Note: the PDK is modified. The flow below ran on IHP SG13G2 with a modified .lib file, in which the cells' delays, pin capacitances and power were randomly rescaled. The results are therefore not those of the original IHP SG13G2. The other PDK files (.lef, .gds, wire RC) are unchanged.

**src/rtl/int_seq.sv**
```systemverilog
// Interrupt/reset sequencer ahead of the opcode latch: arbitrates RST/NMI/IRQ at
// instruction boundaries and forces BRK. Define INT_SEQ_SYNC_EN to synchronize irq_b/nmi_b.
module int_seq #(
    parameter int          RESET_CYCLES = 6,
    parameter logic [15:0] RST_VEC      = 16'hFFFC,
    parameter logic [15:0] NMI_VEC      = 16'hFFFA,
    parameter logic [15:0] IRQ_VEC      = 16'hFFFE
) (
    input  logic        ph2,
    input  logic        reset,
    input  logic        irq_b,
    input  logic        nmi_b,
    input  logic        i_flag,
    input  logic        last_cycle,
    input  logic        int_ack,
    input  logic [7:0]  data_in,
    output logic [7:0]  opcode_out,
    output logic        inject,
    output logic [15:0] vec_addr,
    output logic        b_flag,
    output logic        busy
);

    localparam logic [2:0] S_RST_HOLD = 3'd0;
    localparam logic [2:0] S_RST_REQ  = 3'd1;
    localparam logic [2:0] S_IDLE     = 3'd2;
    localparam logic [2:0] S_INJECT   = 3'd3;
    localparam logic [2:0] S_SERVICE  = 3'd4;

    localparam logic [1:0] SRC_RST = 2'd0;
    localparam logic [1:0] SRC_NMI = 2'd1;
    localparam logic [1:0] SRC_IRQ = 2'd2;

    localparam logic [3:0] HOLD_LAST = 4'(RESET_CYCLES - 1);

    logic       irq_s;
    logic       nmi_s;

`ifdef INT_SEQ_SYNC_EN
    logic [1:0] irq_sync_q;
    logic [1:0] nmi_sync_q;

    always_ff @(posedge ph2 or posedge reset) begin
        if (reset) begin
            irq_sync_q <= 2'b11;
            nmi_sync_q <= 2'b11;
        end else begin
            irq_sync_q <= {irq_sync_q[0], irq_b};
            nmi_sync_q <= {nmi_sync_q[0], nmi_b};
        end
    end

    assign irq_s = irq_sync_q[1];
    assign nmi_s = nmi_sync_q[1];
`else
    assign irq_s = irq_b;
    assign nmi_s = nmi_b;
`endif

    logic [2:0] state_q, state_d;
    logic [3:0] cnt_q, cnt_d;
    logic [1:0] src_q, src_d;
    logic       nmi_prev_q;
    logic       nmi_pend_q, nmi_pend_d;
    logic       nmi_edge;
    logic       nmi_clr;

    assign nmi_edge = nmi_prev_q & ~nmi_s;
    assign nmi_clr  = (state_q == S_SERVICE) & int_ack & (src_q == SRC_NMI);

    // A fresh edge outranks the acknowledge clear so it is never dropped
    always_comb begin
        nmi_pend_d = nmi_pend_q;
        if (nmi_clr)
            nmi_pend_d = 1'b0;
        if (nmi_edge)
            nmi_pend_d = 1'b1;
    end

    always_comb begin
        state_d = state_q;
        cnt_d   = cnt_q;
        src_d   = src_q;
        unique case (state_q)
            S_RST_HOLD: begin
                cnt_d = cnt_q + 4'd1;
                if (cnt_q == HOLD_LAST)
                    state_d = S_RST_REQ;
            end
            S_RST_REQ: begin
                if (last_cycle) begin
                    state_d = S_INJECT;
                    src_d   = SRC_RST;
                end
            end
            S_IDLE: begin
                if (last_cycle && nmi_pend_q) begin
                    state_d = S_INJECT;
                    src_d   = SRC_NMI;
                end else if (last_cycle && !irq_s && !i_flag) begin
                    state_d = S_INJECT;
                    src_d   = SRC_IRQ;
                end
            end
            S_INJECT: state_d = S_SERVICE;
            S_SERVICE: begin
                if (int_ack)
                    state_d = S_IDLE;
            end
            default: state_d = S_RST_HOLD;
        endcase
    end

    always_ff @(posedge ph2 or posedge reset) begin
        if (reset) begin
            state_q    <= S_RST_HOLD;
            cnt_q      <= 4'd0;
            src_q      <= SRC_RST;
            nmi_prev_q <= 1'b1;
            nmi_pend_q <= 1'b0;
        end else begin
            state_q    <= state_d;
            cnt_q      <= cnt_d;
            src_q      <= src_d;
            nmi_prev_q <= nmi_s;
            nmi_pend_q <= nmi_pend_d;
        end
    end

    // IDLE presents the BRK vector so software BRK needs no sequencer help
    always_comb begin
        vec_addr = IRQ_VEC;
        b_flag   = 1'b1;
        if (state_q != S_IDLE) begin
            unique case (src_q)
                SRC_NMI: begin
                    vec_addr = NMI_VEC;
                    b_flag   = 1'b0;
                end
                SRC_IRQ: begin
                    vec_addr = IRQ_VEC;
                    b_flag   = 1'b0;
                end
                default: begin
                    vec_addr = RST_VEC;
                    b_flag   = 1'b1;
                end
            endcase
        end
    end

    assign inject     = (state_q == S_INJECT);
    assign opcode_out = inject ? 8'h00 : data_in;
    assign busy       = (state_q != S_IDLE);

endmodule

```
**config.mk**
```make
export PLATFORM = ihp-sg13g2
export DESIGN_NAME = int_seq
export DESIGN_NICKNAME = d
export VERILOG_FILES = /design/src/rtl/int_seq.sv
export SDC_FILE = /design/constraint.sdc
export NUM_CORES = 1
export LEC_CHECK = 0
export BUFFER_PORTS_ARGS = -buffer_cell sg13g2_buf_2
export CAP_MARGIN = 0
export CORE_AREA = 24 24 87 90
export DETAILED_ROUTE_END_ITERATION = 12
export DIE_AREA = 0 0 111 114
export LIB_FILES = /design/modified/sg13g2_stdcell_typ_1p20V_25C.lib
export PLACE_DENSITY_LB_ADDON = 0.08
export SYNTH_ARGS = -nofsm -noshare
export SYNTH_HDL_FRONTEND = slang
export SYNTH_SLANG_ARGS = --single-unit
export TNS_END_PERCENT = 20
```
**constraint.sdc**
```tcl
create_clock -name ph2 -period 1.64 [get_ports ph2]
set_input_delay 0.246 -clock ph2 [delete_from_list [all_inputs] [get_ports ph2]]
set_output_delay 0.246 -clock ph2 [all_outputs]
set_load 0.01 [all_outputs]
```
**ihp-sg13g2_excerpts/config.mk**
```make
# Excerpt of ihp-sg13g2/config.mk
# The design's config.mk overrides what is set with ?=.
export DONT_USE_CELLS += \
sg13g2_lgcp_1 \
sg13g2_sighold \
sg13g2_slgcp_1 \
sg13g2_dfrbp_2
export IO_PLACER_V ?= Metal2
export IO_PLACER_H ?= Metal3
export CORE_MARGIN ?= 17.5
export PLACE_DENSITY ?= 0.65
export MIN_ROUTING_LAYER    ?= Metal2
export MAX_ROUTING_LAYER    ?= Metal5
```
**ihp-sg13g2_excerpts/tech.lef**
```lef
# Excerpt of ihp-sg13g2/lef/sg13g2_tech.lef
LAYER Metal1
  TYPE ROUTING ;
  DIRECTION HORIZONTAL ;
  PITCH 0.42 ;
  WIDTH 0.16 ;
END Metal1
LAYER Metal2
  TYPE ROUTING ;
  DIRECTION VERTICAL ;
  PITCH 0.48 ;
  WIDTH 0.20 ;
END Metal2
LAYER Metal3
  TYPE ROUTING ;
  DIRECTION HORIZONTAL ;
  PITCH 0.42 ;
  WIDTH 0.20 ;
END Metal3
LAYER Metal4
  TYPE ROUTING ;
  DIRECTION VERTICAL ;
  PITCH 0.48 ;
  WIDTH 0.20 ;
END Metal4
LAYER Metal5
  TYPE ROUTING ;
  DIRECTION HORIZONTAL ;
  PITCH 0.42 ;
  WIDTH 0.20 ;
END Metal5
# Excerpt of ihp-sg13g2/lef/sg13g2_stdcell.lef
SITE CoreSite
  CLASS CORE ;
  SIZE 0.48 BY 3.78 ;
END CoreSite
```
**ihp-sg13g2_excerpts/setRC.tcl**
```tcl
# Excerpt of ihp-sg13g2/setRC.tcl
# kohm/um and pF/um, for estimates until the routed wires are extracted.
set_layer_rc -layer Metal2 -resistance 2.53519E-03 -capacitance 1.69121E-04
set_layer_rc -layer Metal3 -resistance 1.54329E-03 -capacitance 1.82832E-04
set_layer_rc -layer Metal4 -resistance 6.31424E-04 -capacitance 1.66454E-04
set_layer_rc -layer Metal5 -resistance 6.84051E-04 -capacitance 8.57431E-05
set_wire_rc -signal -resistance 2.07259E-03 -capacitance 1.73072E-04
set_wire_rc -clock -resistance 2.48603E-03 -capacitance 1.44812E-04
```
**ihp-sg13g2_excerpts/modified/cells.lib**
```liberty
/* modified .lib (not the original values) */
/* Excerpt of the modified library that the flow read. Cells: for some kinds of gate, the type with
   the most total area after synthesis of run 1. It also covers part of the worst setup path after
   synthesis of run 1. Some of that path's arcs have their delay table, with only the index points
   near the path's slews and loads. Where several tables fit an arc's edges, the slowest sets its
   delay; tables that set no delay on this path are left out. The other tables are samples, cut to
   their first index points. Other cells, attributes and tables are omitted. */
/* /design/modified/sg13g2_stdcell_typ_1p20V_25C.lib (modified) */
library (sg13g2_stdcell_typ_1p20V_25C) {
  delay_model : table_lookup;
  capacitive_load_unit (1,pf);
  leakage_power_unit : "1pW";
  time_unit : "1ns";
  voltage_unit : "1V";
  nom_voltage : 1.2;
  power_lut_template (POWER_7x7ds1) {
    variable_1 : input_transition_time;
    variable_2 : total_output_net_capacitance;
  }
  lu_table_template (TIMING_DELAY_7x7ds1) {
    variable_1 : input_net_transition;
    variable_2 : total_output_net_capacitance;
  }
  power_lut_template (passive_POWER_7x1ds1) {
    variable_1 : input_transition_time;
  }
  cell (sg13g2_a21o_1) {
    area : 12.7008;
    cell_leakage_power : 308.677;
    pin (X) {
      direction : "output";
      function : "((A1*A2)+B1)";
      max_capacitance : 0.3;
      timing () {
        related_pin : "A1";
        timing_sense : positive_unate;
        timing_type : combinational;
        cell_rise (TIMING_DELAY_7x7ds1) {
          index_1 ("0.0186, 0.0966, 0.174");
          index_2 ("0.001, 0.0234, 0.039");
          values ( \
            "0.110653, 0.2075, 0.267798", \
            "0.159801, 0.256819, 0.317088", \
            "0.194632, 0.293188, 0.353504" \
          );
        }
      }
    }
    pin (A1) {
      direction : "input";
      capacitance : 0.00244582;
    }
    pin (A2) {
      direction : "input";
      capacitance : 0.00252661;
    }
    pin (B1) {
      direction : "input";
      capacitance : 0.00236847;
    }
  }
  cell (sg13g2_and2_1) {
    area : 9.072;
    cell_leakage_power : 196.782;
    pin (X) {
      direction : "output";
      function : "(A*B)";
      max_capacitance : 0.3;
      internal_power () {
        related_pin : "B";
        rise_power (POWER_7x7ds1) {
          index_1 ("0.0186, 0.0966");
          index_2 ("0.001, 0.0234, 0.039");
          values ( \
            "0.00977392, 0.0102773, 0.0102803", \
            "0.00946556, 0.0099162, 0.0100367" \
          );
        }
      }
    }
    pin (A) {
      direction : "input";
      capacitance : 0.00287309;
    }
    pin (B) {
      direction : "input";
      capacitance : 0.00286582;
    }
  }
  cell (sg13g2_and2_2) {
    area : 10.8864;
    pin (X) {
      direction : "output";
      function : "(A*B)";
      max_capacitance : 0.6;
      timing () {
        related_pin : "B";
        timing_sense : positive_unate;
        timing_type : combinational;
        cell_rise (TIMING_DELAY_7x7ds1) {
          index_1 ("0.174, 0.3294, 0.6408");
          index_2 ("0.001, 0.0468");
          values ( \
            "0.205343, 0.319365", \
            "0.25791, 0.377173", \
            "0.334426, 0.464418" \
          );
        }
      }
    }
    pin (A) {
      direction : "input";
      capacitance : 0.00286866;
    }
    pin (B) {
      direction : "input";
      capacitance : 0.00288514;
    }
  }
  cell (sg13g2_buf_1) {
    area : 7.2576;
    cell_leakage_power : 125.761;
    pin (X) {
      direction : "output";
      function : "A";
      max_capacitance : 0.3;
      timing () {
        related_pin : "A";
        timing_sense : positive_unate;
        timing_type : combinational;
        cell_rise (TIMING_DELAY_7x7ds1) {
          index_1 ("0.0186, 0.0966, 0.174");
          index_2 ("0.001, 0.0234");
          values ( \
            "0.0641142, 0.148756", \
            "0.107037, 0.192504", \
            "0.133887, 0.220305" \
          );
        }
      }
      internal_power () {
        related_pin : "A";
        rise_power (POWER_7x7ds1) {
          index_1 ("0.0186, 0.0966, 0.174");
          index_2 ("0.001, 0.0234, 0.039");
          values ( \
            "0.00628586, 0.00673686, 0.00672528", \
            "0.00598735, 0.00635702, 0.0064415", \
            "0.00602914, 0.00630033, 0.00630981" \
          );
        }
      }
    }
    pin (A) {
      direction : "input";
      capacitance : 0.00271607;
    }
  }
  cell (sg13g2_dfrbpq_1) {
    area : 48.9888;
    cell_leakage_power : 515.621;
    pin (Q) {
      direction : "output";
      function : "IQ";
      max_capacitance : 0.3;
      timing () {
        related_pin : "CLK";
        timing_sense : non_unate;
        timing_type : rising_edge;
        cell_fall (TIMING_DELAY_7x7ds1) {
          index_1 ("0.0186, 0.0966");
          index_2 ("0.001, 0.0234, 0.039");
          values ( \
            "0.259199, 0.351318, 0.409468", \
            "0.322382, 0.414713, 0.473093" \
          );
        }
      }
    }
    pin (CLK) {
      direction : "input";
      capacitance : 0.00335131;
      internal_power () {
        rise_power (passive_POWER_7x1ds1) {
          index_1 ("0.0186, 0.0966, 0.174");
          values ( \
            "0.0180063, 0.0173766, 0.0174196" \
          );
        }
      }
    }
    pin (D) {
      direction : "input";
      capacitance : 0.00171774;
    }
    pin (RESET_B) {
      direction : "input";
      capacitance : 0.00615486;
    }
    ff (IQ,IQN) {
      clear : "RESET_B'";
      clocked_on : "CLK";
      next_state : "D";
    }
  }
  cell (sg13g2_inv_1) {
    area : 5.4432;
    cell_leakage_power : 129.787;
    pin (Y) {
      direction : "output";
      function : "!(A)";
      max_capacitance : 0.3;
      timing () {
        related_pin : "A";
        timing_sense : negative_unate;
        timing_type : combinational;
        cell_rise (TIMING_DELAY_7x7ds1) {
          index_1 ("0.0186, 0.0966");
          index_2 ("0.001, 0.0234");
          values ( \
            "0.0226212, 0.0933866", \
            "0.0438167, 0.140117" \
          );
        }
      }
    }
    pin (A) {
      direction : "input";
      capacitance : 0.00312552;
    }
  }
  cell (sg13g2_nand3_1) {
    area : 9.072;
    cell_leakage_power : 163.036;
    pin (Y) {
      direction : "output";
      function : "!(A*B*C)";
      max_capacitance : 0.3;
      timing () {
        related_pin : "C";
        timing_sense : negative_unate;
        timing_type : combinational;
        cell_fall (TIMING_DELAY_7x7ds1) {
          index_1 ("0.0186, 0.0966, 0.174");
          index_2 ("0.001, 0.0234, 0.039");
          values ( \
            "0.0748679, 0.252192, 0.37393", \
            "0.10859, 0.29313, 0.41552", \
            "0.130855, 0.32774, 0.451743" \
          );
        }
      }
    }
    pin (A) {
      direction : "input";
      capacitance : 0.00339813;
    }
    pin (B) {
      direction : "input";
      capacitance : 0.0035512;
    }
    pin (C) {
      direction : "input";
      capacitance : 0.00351542;
    }
  }
  cell (sg13g2_nor2_1) {
    area : 7.2576;
    cell_leakage_power : 103.654;
    pin (Y) {
      direction : "output";
      function : "!(A+B)";
      max_capacitance : 0.3;
    }
    pin (A) {
      direction : "input";
      capacitance : 0.00264539;
    }
    pin (B) {
      direction : "input";
      capacitance : 0.00253958;
    }
  }
  cell (sg13g2_nor3_2) {
    area : 16.3296;
    pin (Y) {
      direction : "output";
      function : "!(A+B+C)";
      max_capacitance : 0.6;
      timing () {
        related_pin : "A";
        timing_sense : negative_unate;
        timing_type : combinational;
        cell_rise (TIMING_DELAY_7x7ds1) {
          index_1 ("0.0966, 0.174");
          index_2 ("0.001, 0.0468");
          values ( \
            "0.171752, 0.546387", \
            "0.198693, 0.58573" \
          );
        }
      }
    }
    pin (A) {
      direction : "input";
      capacitance : 0.00501093;
    }
    pin (B) {
      direction : "input";
      capacitance : 0.00500407;
    }
    pin (C) {
      direction : "input";
      capacitance : 0.00484751;
    }
  }
  cell (sg13g2_o21ai_1) {
    area : 9.072;
    cell_leakage_power : 243.149;
    pin (Y) {
      direction : "output";
      function : "!((A1+A2)*B1)";
      max_capacitance : 0.3;
      timing () {
        related_pin : "A1";
        timing_sense : negative_unate;
        timing_type : combinational;
        cell_rise (TIMING_DELAY_7x7ds1) {
          index_1 ("0.0186, 0.0966");
          index_2 ("0.001, 0.0234, 0.039");
          values ( \
            "0.0888992, 0.297424, 0.440209", \
            "0.126813, 0.340523, 0.483684" \
          );
        }
      }
    }
    pin (A1) {
      direction : "input";
      capacitance : 0.003911;
    }
    pin (A2) {
      direction : "input";
      capacitance : 0.0038751;
    }
    pin (B1) {
      direction : "input";
      capacitance : 0.00372317;
    }
  }
  cell (sg13g2_or2_1) {
    area : 9.072;
    cell_leakage_power : 189.577;
    pin (X) {
      direction : "output";
      function : "(A+B)";
      max_capacitance : 0.3;
      timing () {
        related_pin : "A";
        timing_sense : positive_unate;
        timing_type : combinational;
        cell_rise (TIMING_DELAY_7x7ds1) {
          index_1 ("0.0186, 0.0966");
          index_2 ("0.001, 0.0234, 0.039");
          values ( \
            "0.107097, 0.232448, 0.314971", \
            "0.177708, 0.304053, 0.386677" \
          );
        }
      }
    }
    pin (A) {
      direction : "input";
      capacitance : 0.00239469;
    }
    pin (B) {
      direction : "input";
      capacitance : 0.00222821;
    }
  }
  cell (sg13g2_tiehi) {
    area : 7.2576;
    cell_leakage_power : 85.9378;
    pin (L_HI) {
      direction : "output";
      function : "1";
    }
  }
  cell (sg13g2_xnor2_1) {
    area : 14.5152;
    cell_leakage_power : 190.872;
    pin (Y) {
      direction : "output";
      function : "!(A^B)";
      max_capacitance : 0.3;
      timing () {
        related_pin : "B";
        timing_sense : positive_unate;
        timing_type : combinational;
        when : "A";
        cell_fall (TIMING_DELAY_7x7ds1) {
          index_1 ("0.0966, 0.174");
          index_2 ("0.001, 0.0234");
          values ( \
            "0.118512, 0.225288", \
            "0.142213, 0.250308" \
          );
        }
      }
    }
    pin (A) {
      direction : "input";
      capacitance : 0.00697102;
    }
    pin (B) {
      direction : "input";
      capacitance : 0.0063095;
    }
  }
}
```
(results with the modified .lib)
Word level (Yosys, flattened, before mapping)
Cells that the tools add are included.
{"block": "word_totals", "ram_bits": 0, "memories": 0, "latchBits": 0, "rom_bits": 0, "register_bits": 11, "word_cells": 50, "output_inout_bits": 27}
{"block": "classes", "shift": 0, "div_mod_pow": 0, "add_sub_neg": 1, "bitwise": 4, "magnitude_cmp": 0, "multipliers": 0, "reduce_logical": 11, "n_mux": 17, "eq_ne": 12}
{"cell": "$mux 3", "n": 6}
{"cell": "$pmux 3 s5", "n": 1}
{"cell": "$mux 8", "n": 1}
{"cell": "$eq 3x2->1 const B", "n": 2}
{"cell": "$mux 2", "n": 3}
{"cell": "$ne 2x2->1 const B", "n": 3}
{"cell": "$pmux 3 s2", "n": 1}
{"cell": "$add 4x1->4 const B", "n": 1}
{"cell": "$eq 4x3->1 const B", "n": 1}
{"cell": "$mux 1", "n": 4}
{"cell": "$pmux 2 s2", "n": 1}
{"cell": "$reduce_and 4->1", "n": 1}
{"cell": "$reduce_bool 2->1", "n": 2}
{"cell": "$and 1x1->1", "n": 3}
{"cell": "$eq 3x1->1 const B", "n": 1}
{"cell": "$eq 3x3->1 const B", "n": 1}
{"cell": "$logic_and 1x1->1", "n": 3}
{"cell": "$logic_not 3->1", "n": 1}
{"cell": "$ne 3x2->1 const B", "n": 1}
{"cell": "$ne 3x3->1 const B", "n": 1}
{"cell": "$reduce_and 3->1", "n": 1}
{"cell": "$eq 2x1->1 const B", "n": 1}
{"cell": "$eq 2x2->1 const B", "n": 1}
{"cell": "$logic_not 1->1", "n": 2}
{"cell": "2 further kinds", "n": 2}

Depth between registers and ports, before layout
Gate-level depths: netlist of run 1.
{"block": "logic_depth", "word_depth": 6, "mapped_depth": 4, "ltp_nobuf": 4}

Worst setup path after synthesis of run 1
Ideal clock, no wire load.
{"block": "synth_path", "path_type": "reg-to-reg", "startpoint": "register state_q[2]", "endpoint": "register cnt_q[3]", "path_stages_with_launch": 5, "slack_ps": 325, "t_arrival_ps": 1103, "required_ps": 1429, "path_buffers": 0, "cell_sequence": "dfrbpq_1 nor3_2 and2_2 nand3_1 xnor2_1"}
{"block": "synth_via", "elab_chain_cells": 1}
{"item": "from (decl)", "line": "60", "text": "logic [2:0] state_q, state_d;"}
{"item": "from (signal assigned)", "line": "122", "text": "state_q <= state_d;"}
{"item": "$logic_not 3->1", "line": "84", "text": "unique case (state_q)"}
{"item": "to (signal assigned)", "line": "123", "text": "cnt_q <= cnt_d;"}
{"item": "to (decl)", "line": "61", "text": "logic [3:0] cnt_q, cnt_d;"}
No other way between the ends.
A chain may end at the register's enable or synchronous reset.

Final worst setup path of run 1
{"block": "layout_path", "startpoint": "register state_q[2]", "endpoint": "output opcode_out[2]"}
{"block": "layout_via", "elab_chain_cells": 2}
{"item": "$eq 3x2->1", "line": "152", "text": "assign inject = (state_q == S_INJECT);"}
{"item": "$mux 8", "line": "153", "text": "assign opcode_out = inject ? 8'h00 : data_in;"}
{"item": "to (decl)", "line": "17", "text": "output logic [7:0] opcode_out,"}
No other way between the ends.

Cells and area after synthesis of run 1, for the excerpt's cell types
{"cell_type": "dfrbpq_1", "n": 11, "area_um2": 538.9}
{"cell_type": "buf_1", "n": 15, "area_um2": 108.9}
{"cell_type": "and2_1", "n": 8, "area_um2": 72.6}
{"cell_type": "nand3_1", "n": 7, "area_um2": 63.5}
{"cell_type": "o21ai_1", "n": 6, "area_um2": 54.4}
{"cell_type": "xnor2_1", "n": 3, "area_um2": 43.5}
{"cell_type": "inv_1", "n": 5, "area_um2": 27.2}
{"cell_type": "a21o_1", "n": 2, "area_um2": 25.4}
{"cell_type": "nor2_1", "n": 3, "area_um2": 21.8}
{"cell_type": "nor3_2", "n": 1, "area_um2": 16.3}
{"cell_type": "and2_2", "n": 1, "area_um2": 10.9}
{"cell_type": "or2_1", "n": 1, "area_um2": 9.1}
{"cell_type": "tiehi", "n": 1, "area_um2": 7.3}
{"cell_type": "other types (10)", "n": 20, "area_um2": 190.5}
{"cell_type": "all cells", "n": 84, "area_um2": 1190.2}

Cell delays on the worst setup path before layout of run 1
Ideal clock, no wire load.
{"block": "synth_path_start", "path_type": "reg-to-reg", "launch_clock_arrival_ns": 0.0000}
{"cell_type": "dfrbpq_1", "arc": "CLK to Q", "edge_in_out": "rise to fall", "input_slew_ns": 0.0000, "load_cap_pF": 0.0211, "cell_delay_ns": 0.3269, "out_arrival_ns": 0.3269}
{"cell_type": "nor3_2", "arc": "A to Y", "edge_in_out": "fall to rise", "input_slew_ns": 0.1213, "load_cap_pF": 0.0094, "cell_delay_ns": 0.2500, "out_arrival_ns": 0.5768}
{"cell_type": "and2_2", "arc": "B to X", "edge_in_out": "rise to rise", "input_slew_ns": 0.1899, "load_cap_pF": 0.0175, "cell_delay_ns": 0.2519, "out_arrival_ns": 0.8287}
{"cell_type": "nand3_1", "arc": "C to Y", "edge_in_out": "rise to fall", "input_slew_ns": 0.0807, "load_cap_pF": 0.0063, "cell_delay_ns": 0.1449, "out_arrival_ns": 0.9736}
{"cell_type": "xnor2_1", "arc": "B to Y", "edge_in_out": "fall to fall", "input_slew_ns": 0.1218, "load_cap_pF": 0.0017, "cell_delay_ns": 0.1297, "out_arrival_ns": 1.1033}
{"block": "synth_path_end", "t_arrival_ns": 1.1033, "required_ns": 1.4287, "slack_ns": 0.3254}

(results with the modified .lib)
==> results of run 1 <==
==> registers in the layout (all words and copies together), names as in the netlist <==
name,flops
src_q,2
cnt_q,4
nmi_pend_q,1
nmi_prev_q,1
state_q,3
==> through the flow <==
stage	cells	power, mW	cell area, sq um
floorplan	96	1.23	1280
global placement	110	1.38	1430
detailed placement	110	1.38	1430
CTS	116	1.49	1480
global route	118	1.57	1500
finish	118	1.50	1500
==> worst max-delay path, delay by kind of cell, from the launching register on <==
family                 cells  cell delay (ns)
flip-flops                 1             0.40
buffers and inverters      3             0.39
AND/OR/NAND/NOR            2             0.28
==> worst paths after layout <==
check | endpoint | slack, ns | cells past startpoint
setup / recovery | opcode_out[2] | 0.09 | 5
hold / removal | nmi_prev_q | 0.16 | 2
setup reg to reg | cnt_q[3] | 0.15 | 5
hold reg to reg | nmi_pend_q | 0.45 | 1
max in group asynchronous | cnt_q[3] | 0.93 | 3
min in group asynchronous | nmi_prev_q | 0.40 | 2
==> Yosys cell counts <==
library cell,instances
tielo,1
nand3b_1,1
inv_1,5
and2_1,8
nand4_1,1
nor2b_2,1
xnor2_1,3
or2_1,1
nand2_1,6
and2_2,1
nand2_2,1
dfrbpq_1,11
nor3_2,1
xor2_1,2
tiehi,1
nor2_1,3
nor2b_1,2
o21ai_1,6
buf_1,15
nand3_1,7
a21oi_1,2
a21o_1,2
nand2b_1,3
==> layout make-up <==
class / instances / area share
tie: 14 / 0.0676
inverter: 5 / 0.0193
clock buffer: 4 / 0.0242
sequential: 11 / 0.361
timing repair buffer: 33 / 0.194
multi-input combinational: 51 / 0.333
==> routing by layer <==
metal | share of wire | vias to the layer above
Metal1 | - | 316
Metal2 | 0.47 | 246
Metal3 | 0.53 | 4
Metal4 | 0.0014 | 0
Metal5 | 0 | -
==> power by group through the flow <==
stage / Sequential [mW] / Combinational (mW) / Clock (mW)
floorplan: 0.904 / 0.325 / 0
global placement: 0.916 / 0.465 / 0
detailed placement: 0.919 / 0.457 / 0
CTS: 0.903 / 0.473 / 0.118
global route: 0.916 / 0.527 / 0.129
finish: 0.908 / 0.478 / 0.114
==> logic make-up (layout without fill, tap and decap cells) <==
kind of cell	Yosys count	count (layout)	share of synthesized area
AO/OA/AOI/OAI	10	10	0.0823
other	2	14	0.0122
XOR/XNOR	5	5	0.0610
buffers and inverters	20	42	0.114
AND/OR/NAND/NOR	36	36	0.277
flip-flops	11	11	0.453
==> repair_timing <==
item,in CTS,in global routing
setup endpoints to repair,12,12
pin swaps,0,1
setup buffers,2,2
gates resized for setup,2,2
==> results.cfg, run 1 <==
[logic_synthesis]
avgSynthCellArea_sq_um = 14.2
synth_seq_cells = 11
ys_warn_count = 1
synth_cells = 84
netlist_area_sq_mm = 0.00119
synth_area_leaders = dfrbpq_1, buf_1, and2_1
netlist.top_cell.by_area = dfrbpq_1
synth_top_area_share = 0.453
synthDistinctLibCells = 23
ys_seq_area_frac = 0.453

[global_route]
antenna_found_initial = 0
grt_util_all_layers = 0.0310
grt_max_degree = 9
use_metal2 = 0.0683
busiest_layer = Metal2
metal3_usage = 0.0568
grt_pass1_vias = 593
grt_first_pass_wirelength_um = 3950
grt.overflow.total = 0
metal4_usage = 0

[cells_and_area]
multi_input_area_sq_um = 501
layout_commonest_cell = buf_2
postLayoutCoreUtil = 0.395
syn2layout_area_growth_pct = 26.2
fin_nets = 134
fill_cells = 256
final_cell_mix = buf_2, tiehi, dfrbpq_1
num_antenna_cells = 0
drive_above_1_share = 0.339
register_area_sq_um = 543

[sta]
hold_slack_ns = 0.163
max_slew_margin = 0.870
tightestPinTransition_ns = 0.325
worst_slack_ns = 0.0878
drv_fanout = 0
period_share = 0.946
setup_tns_ns = 0
finClkSkew_ns = 0.00472
hold_viol = 0
drv_slew = 0
setup_viol = 0
period_needed_ns = 1.55
timing.fmax_mhz = 644

[die]
dieHeight_um = 114
taps = 0
start_util = 0.313
die_area_sq_mm = 0.0127
core_sq_mm = 0.00380
rows = 16
dieWidth_um = 111
io_pins = 42

[routing]
wl_metal3_um = 1480
routedWlPerCell_um = 23.7
ant_nets = 0
dr.pass1.iters = 2
drt_iter0_drc = 40
routed_wl_um = 2790
vias = 566
viasPerCell = 4.80
wl_metal4_um = 4
wl_metal2_um = 1310
drc = 0

[setup_path]
critical-path-max-stage-delay_ns = 0.40
critical_path.slowest_cell = dfrbpq_2
crit_chain = inv_2 > nand3_1 > buf_2 > and2_1 > buf_2
cp.required_ns = 1.39
r2r_start = state_q[2]
crit_fanout = 8
cpMostUsedCell = buf_2
arrival_ns = 1.31
worstSetupPathType = reg -> out
crit_path_start = state_q[2]
crit_path_end_kind = output pin
startpoint_type = register

[run]
drv_cap = 0

[placed_design]
place_ws_ns = 0.165
io_buffers = 27
dpl.hpwl_um = 2390
gp_congestion = 0.563

[pwr]
p_int_mw = 1.15
p_per_area_mw_per_mm2 = 999
net-switching-power_uw = 350
p_comb_frac = 0.319
power_frac_seq = 0.605
ir_drop_uv = 4730
p_leak_nw = 215
p_sw_frac = 0.234
pwr-share-clk = 0.076

[clock_tree]
numCtsBuffers = 3
cts_hold_buf = 0
cts_root_buf = buf_2
ctsLongestPathBuffers = 2
cts.sinks = 11
htreeDepth = 1
path_clk_slew_ns = 0.09
clock_latency_ns = 0.23
cts_tree = done

[min_path]
hold_path.class = in -> reg
hp-start = nmi_b

[status]
outcome = finished, final reports clean
No activity file was read; power rests on OpenSTA's default activity.
==> run 2: changes to the inputs <==
==> constraint.sdc (replaced) <==
create_clock -name ph2 -period 1.64 [get_ports ph2]
set_input_delay 0 -clock ph2 [delete_from_list [all_inputs] [get_ports ph2]]
set_output_delay 0 -clock ph2 [all_outputs]
set_load 0.01 [all_outputs]
(results with the modified .lib)
==> results.cfg, run 2 (synthesized netlist as in run 1, its figures left out) <==
[cells_and_area]
stdcell_area_sq_mm = 0.00150
regMostFlops = cnt_q
layout_commonest_cell = buf_2
fin_nets = 132
largest_register_ffs = 4
final_cell_mix = buf_2, tiehi, dfrbpq_1
num_antenna_cells = 0
top_regs = cnt_q x4, state_q x3, src_q x2
drive_above_1_share = 0.310
fill_cells = 261
syn2layout_area_growth_pct = 25.9

[pwr]
power_frac_seq = 0.611
p_sw_frac = 0.231
p_per_area_mw_per_mm2 = 988
p_int_mw = 1.14
p_leak_nw = 215
p_comb_frac = 0.309
pwr-share-clk = 0.079
ir_drop_uv = 6950
net-switching-power_uw = 343

[clock_tree]
ctsLongestPathBuffers = 2
path_clk_slew_ns = 0.10
numCtsBuffers = 3
cts_tree = done
cts_root_buf = buf_2
htreeDepth = 1
cts.sinks = 11
clock_latency_ns = 0.23

[global_route]
grt_first_pass_wirelength_um = 4040
grt_pass1_vias = 609
grt_util_all_layers = 0.0312
antenna_found_initial = 0
grt_max_degree = 9
grt.overflow.total = 0

[sta]
worst_slack_ns = 0.159
period_needed_ns = 1.48
finClkSkew_ns = 0.00822
max_slew_margin = 0.872
setup_tns_ns = 0
drv_slew = 0
hold_viol = 0
drv_fanout = 0
setup_viol = 0
rsz0062_at_grt = no
timing.fmax_mhz = 675
period_share = 0.903
tightestPinTransition_ns = 0.320

[die]
taps = 0
start_util = 0.313
io_pins = 42
rows = 16
dieHeight_um = 114
die_area_sq_mm = 0.0127
core_sq_mm = 0.00380
dieWidth_um = 111

[routing]
routed_wl_um = 2790
vias = 574
drc = 0
viasPerCell = 4.95
dr.pass1.iters = 4
routedWlPerCell_um = 24.1
ant_nets = 0
drt_iter0_drc = 29

[placed_design]
gp_congestion = 0.559
io_buffers = 27
place_ws_ns = 0.231
dpl.hpwl_um = 2410
placed_area_sq_mm = 0.00143

[setup_path]
crit_fanout = 8
arrival_ns = 1.48
crit_path_end_kind = output pin
cp.required_ns = 1.64
worstSetupPathType = reg -> out
startpoint_type = register

[min_path]
hold_path.class = in -> reg

[status]
outcome = finished, final reports clean

[run]
drv_cap = 0
==> run 2: cell count changes in the layout (fill, tap and decap cells not counted), sizes merged <==
cell         change
dlygate4sd3      +2
buf              -4
==> run 2: power by group through the flow <==
stage	combinational, mW	clock (mW)	sequential, mW
4_1_cts	0.465	0.122	0.902
6_report	0.458	0.118	0.905
2_1_floorplan	0.325	0	0.904
3_5_place_dp	0.455	0	0.920
5_1_grt	0.512	0.132	0.914
3_3_place_gp	0.464	0	0.917
==> run 2: what timing repair did <==
item | in CTS | in global routing
hold endpoints to repair | 3 | 0
setup buffers | 0 | 0
endpoints found under the setup margin | 0 | 8
hold buffers | 2 | 0
gates resized for setup | 0 | 1
==> run 2: through the flow <==
stage	total power [mW]	instances	hold slack [ns]	utilization
final	1.48	116	0.107	0.394
after global routing	1.56	116	0.124	0.394
after CTS	1.49	116	0.113	0.394
after detailed placement	1.38	110	0.177	0.375
after global placement	1.38	110	0.171	0.375
after floorplan	1.23	96	0.0777	-
==> run 2: cell type report <==
| class | instances | area, sq um | share of cell area |
|---|---|---|---|
| Sequential cell | 11 | 541 | 0.361 |
| Timing Repair Buffer | 31 | 292 | 0.195 |
| Inverter | 5 | 27.2 | 0.0182 |
| Tie cell | 14 | 102 | 0.0678 |
| Multi-Input combinational cell | 51 | 501 | 0.334 |
| Clock buffer | 4 | 36.3 | 0.0242 |
==> run 2: worst max-delay path, cell delays in order, from the launching register on <==
cell      delay (ns)
dfrbpq_2        0.40
inv_1           0.12
nand3_1         0.19
buf_1           0.23
and2_1          0.17
buf_2           0.12
==> run 2: final timing paths <==
path / from / to / slack [ns] / cells after the start
max: state_q[2] / opcode_out[0] / 0.16 / 5
min: last_cycle / state_q[1] / 0.11 / 3
max reg2reg: state_q[1] / src_q[0] / 0.22 / 4
min reg2reg: nmi_prev_q / nmi_pend_q / 0.45 / 1
max in group asynchronous: reset / cnt_q[3] / 1.05 / 3
min in group asynchronous: reset / src_q[1] / 0.26 / 2
==> run 2: metal layers <==
layer | routed length (um) | GRT usage | up-vias
Metal1 | - | - | 314
Metal4 | 16 | 0 | 0
Metal2 | 1270 | 0.0675 | 248
Metal3 | 1500 | 0.0583 | 12
Metal5 | 0 | 0 | -
==> run 3: changes to the inputs <==
CORE_AREA = not set   (was 24 24 87 90)
CORE_MARGIN = 24   (was not set)
CORE_UTILIZATION = 30   (was not set)
DIE_AREA = not set   (was 0 0 111 114)
(results with the modified .lib)
==> results.cfg, run 3 (synthesized netlist as in run 1, its figures left out) <==
[status]
outcome = finished, final reports clean

[pwr]
net-switching-power_uw = 345
p_comb_frac = 0.311
p_per_area_mw_per_mm2 = 989
p_sw_frac = 0.233
pwr-share-clk = 0.079
power_frac_seq = 0.610
p_int_mw = 1.14
p_leak_nw = 219
ir_drop_uv = 10600

[setup_path]
r2r_slack_ns = 0.20
worstSetupPathType = reg -> out
arrival_ns = 1.46
cp.required_ns = 1.64
startpoint_type = register
crit_fanout = 8
crit_path_end_kind = output pin

[sta]
setup_viol = 0
finClkSkew_ns = 0.00280
max_slew_margin = 0.873
rsz0062_at_grt = no
tightestPinTransition_ns = 0.319
timing.fmax_mhz = 684
hold_viol = 0
drv_slew = 0
setup_tns_ns = 0
hold_slack_ns = 0.118
drv_fanout = 0
period_share = 0.891
period_needed_ns = 1.46

[die]
start_util = 0.313
die_area_sq_mm = 0.0123
dieHeight_um = 111
io_pins = 42
taps = 0
dieWidth_um = 111
rows = 16
core_sq_mm = 0.00380

[global_route]
grt_util_all_layers = 0.0317
grt.overflow.total = 0
grt_pass1_vias = 617
antenna_found_initial = 0
grt_max_degree = 9
grt_first_pass_wirelength_um = 4120

[cells_and_area]
drive_above_1_share = 0.310
regMostFlops = cnt_q
largest_register_ffs = 4
num_antenna_cells = 0
final_cell_mix = buf_2, tiehi, dfrbpq_1
top_regs = cnt_q x4, state_q x3, src_q x2
layout_commonest_cell = buf_2
fin_nets = 132
syn2layout_area_growth_pct = 25.9
stdcell_area_sq_mm = 0.00150

[clock_tree]
cts_root_buf = buf_2
cts_tree = done
path_clk_slew_ns = 0.09
ctsLongestPathBuffers = 2
htreeDepth = 1
clock_latency_ns = 0.23
cts.sinks = 11
post-cts-setup-buffer-count = 0
numCtsBuffers = 3

[routing]
wl_metal4_um = 9
ant_nets = 0
wl_metal2_um = 1330
drt_iter0_drc = 26
wl_metal3_um = 1420
dr.pass1.iters = 4
vias = 585
routedWlPerCell_um = 23.8
routed_wl_um = 2760
viasPerCell = 5.04
drc = 0

[min_path]
hold_path.class = in -> reg

[placed_design]
dpl.hpwl_um = 2410
placed_area_sq_mm = 0.00143
gp_congestion = 0.587
io_buffers = 27

[run]
drv_cap = 0
run 3: critical path, stage by stage (launching register included):
cell,delay (ns)
dfrbpq_2,0.40
inv_1,0.12
nand3_1,0.19
buf_1,0.23
and2_1,0.17
buf_2,0.12
run 3: power groups by stage:
| stage | clock, mW | combinational (mW) | sequential, mW |
|---|---|---|---|
| after CTS | 0.119 | 0.467 | 0.903 |
| after global routing | 0.130 | 0.508 | 0.917 |
| final | 0.117 | 0.462 | 0.905 |
| after detailed placement | 0 | 0.458 | 0.920 |
| after global placement | 0 | 0.464 | 0.916 |
| after floorplan | 0 | 0.325 | 0.904 |
run 3: what timing repair did:
action | in CTS | in global routing
hold buffers | 2 | 0
resized for setup | 0 | 1
hold endpoints to repair | 3 | 0
endpoints found under the setup margin | 0 | 8
run 3: final cells by class:
class	count	area [sq um]
Sequential cell	11	541
Timing Repair Buffer	31	292
Fill cell	252	2300
Inverter	5	27.2
Tie cell	14	102
Multi-Input combinational cell	51	501
Clock buffer	4	36.3
run 3: final timing paths:
check	cells after the start	from	to
hold / removal	3	last_cycle	state_q[1]
min in group asynchronous	2	reset	nmi_prev_q
hold reg to reg	1	nmi_prev_q	nmi_pend_q
setup reg to reg	4	state_q[1]	src_q[0]
setup / recovery	5	state_q[2]	opcode_out[4]
max in group asynchronous	3	reset	cnt_q[1]
run 3: per-layer routing:
| layer | vias to the layer above | GRT usage | part of all wire |
|---|---|---|---|
| Metal1 | 313 | - | - |
| Metal2 | 268 | 0.0744 | 0.48 |
| Metal3 | 4 | 0.0547 | 0.52 |
| Metal4 | 0 | 0 | 0.0033 |
| Metal5 | - | 0 | 0 |
run 3: through the flow:
stage | util | power (mW) | worst slack, ns | cells
floorplan | - | 1.23 | 0.325 | 96
global placement | 0.375 | 1.38 | 0.231 | 110
detailed placement | 0.375 | 1.38 | 0.209 | 110
CTS | 0.394 | 1.49 | 0.0749 | 116
global route | 0.394 | 1.56 | 0.0206 | 116
finish | 0.394 | 1.48 | 0.178 | 116
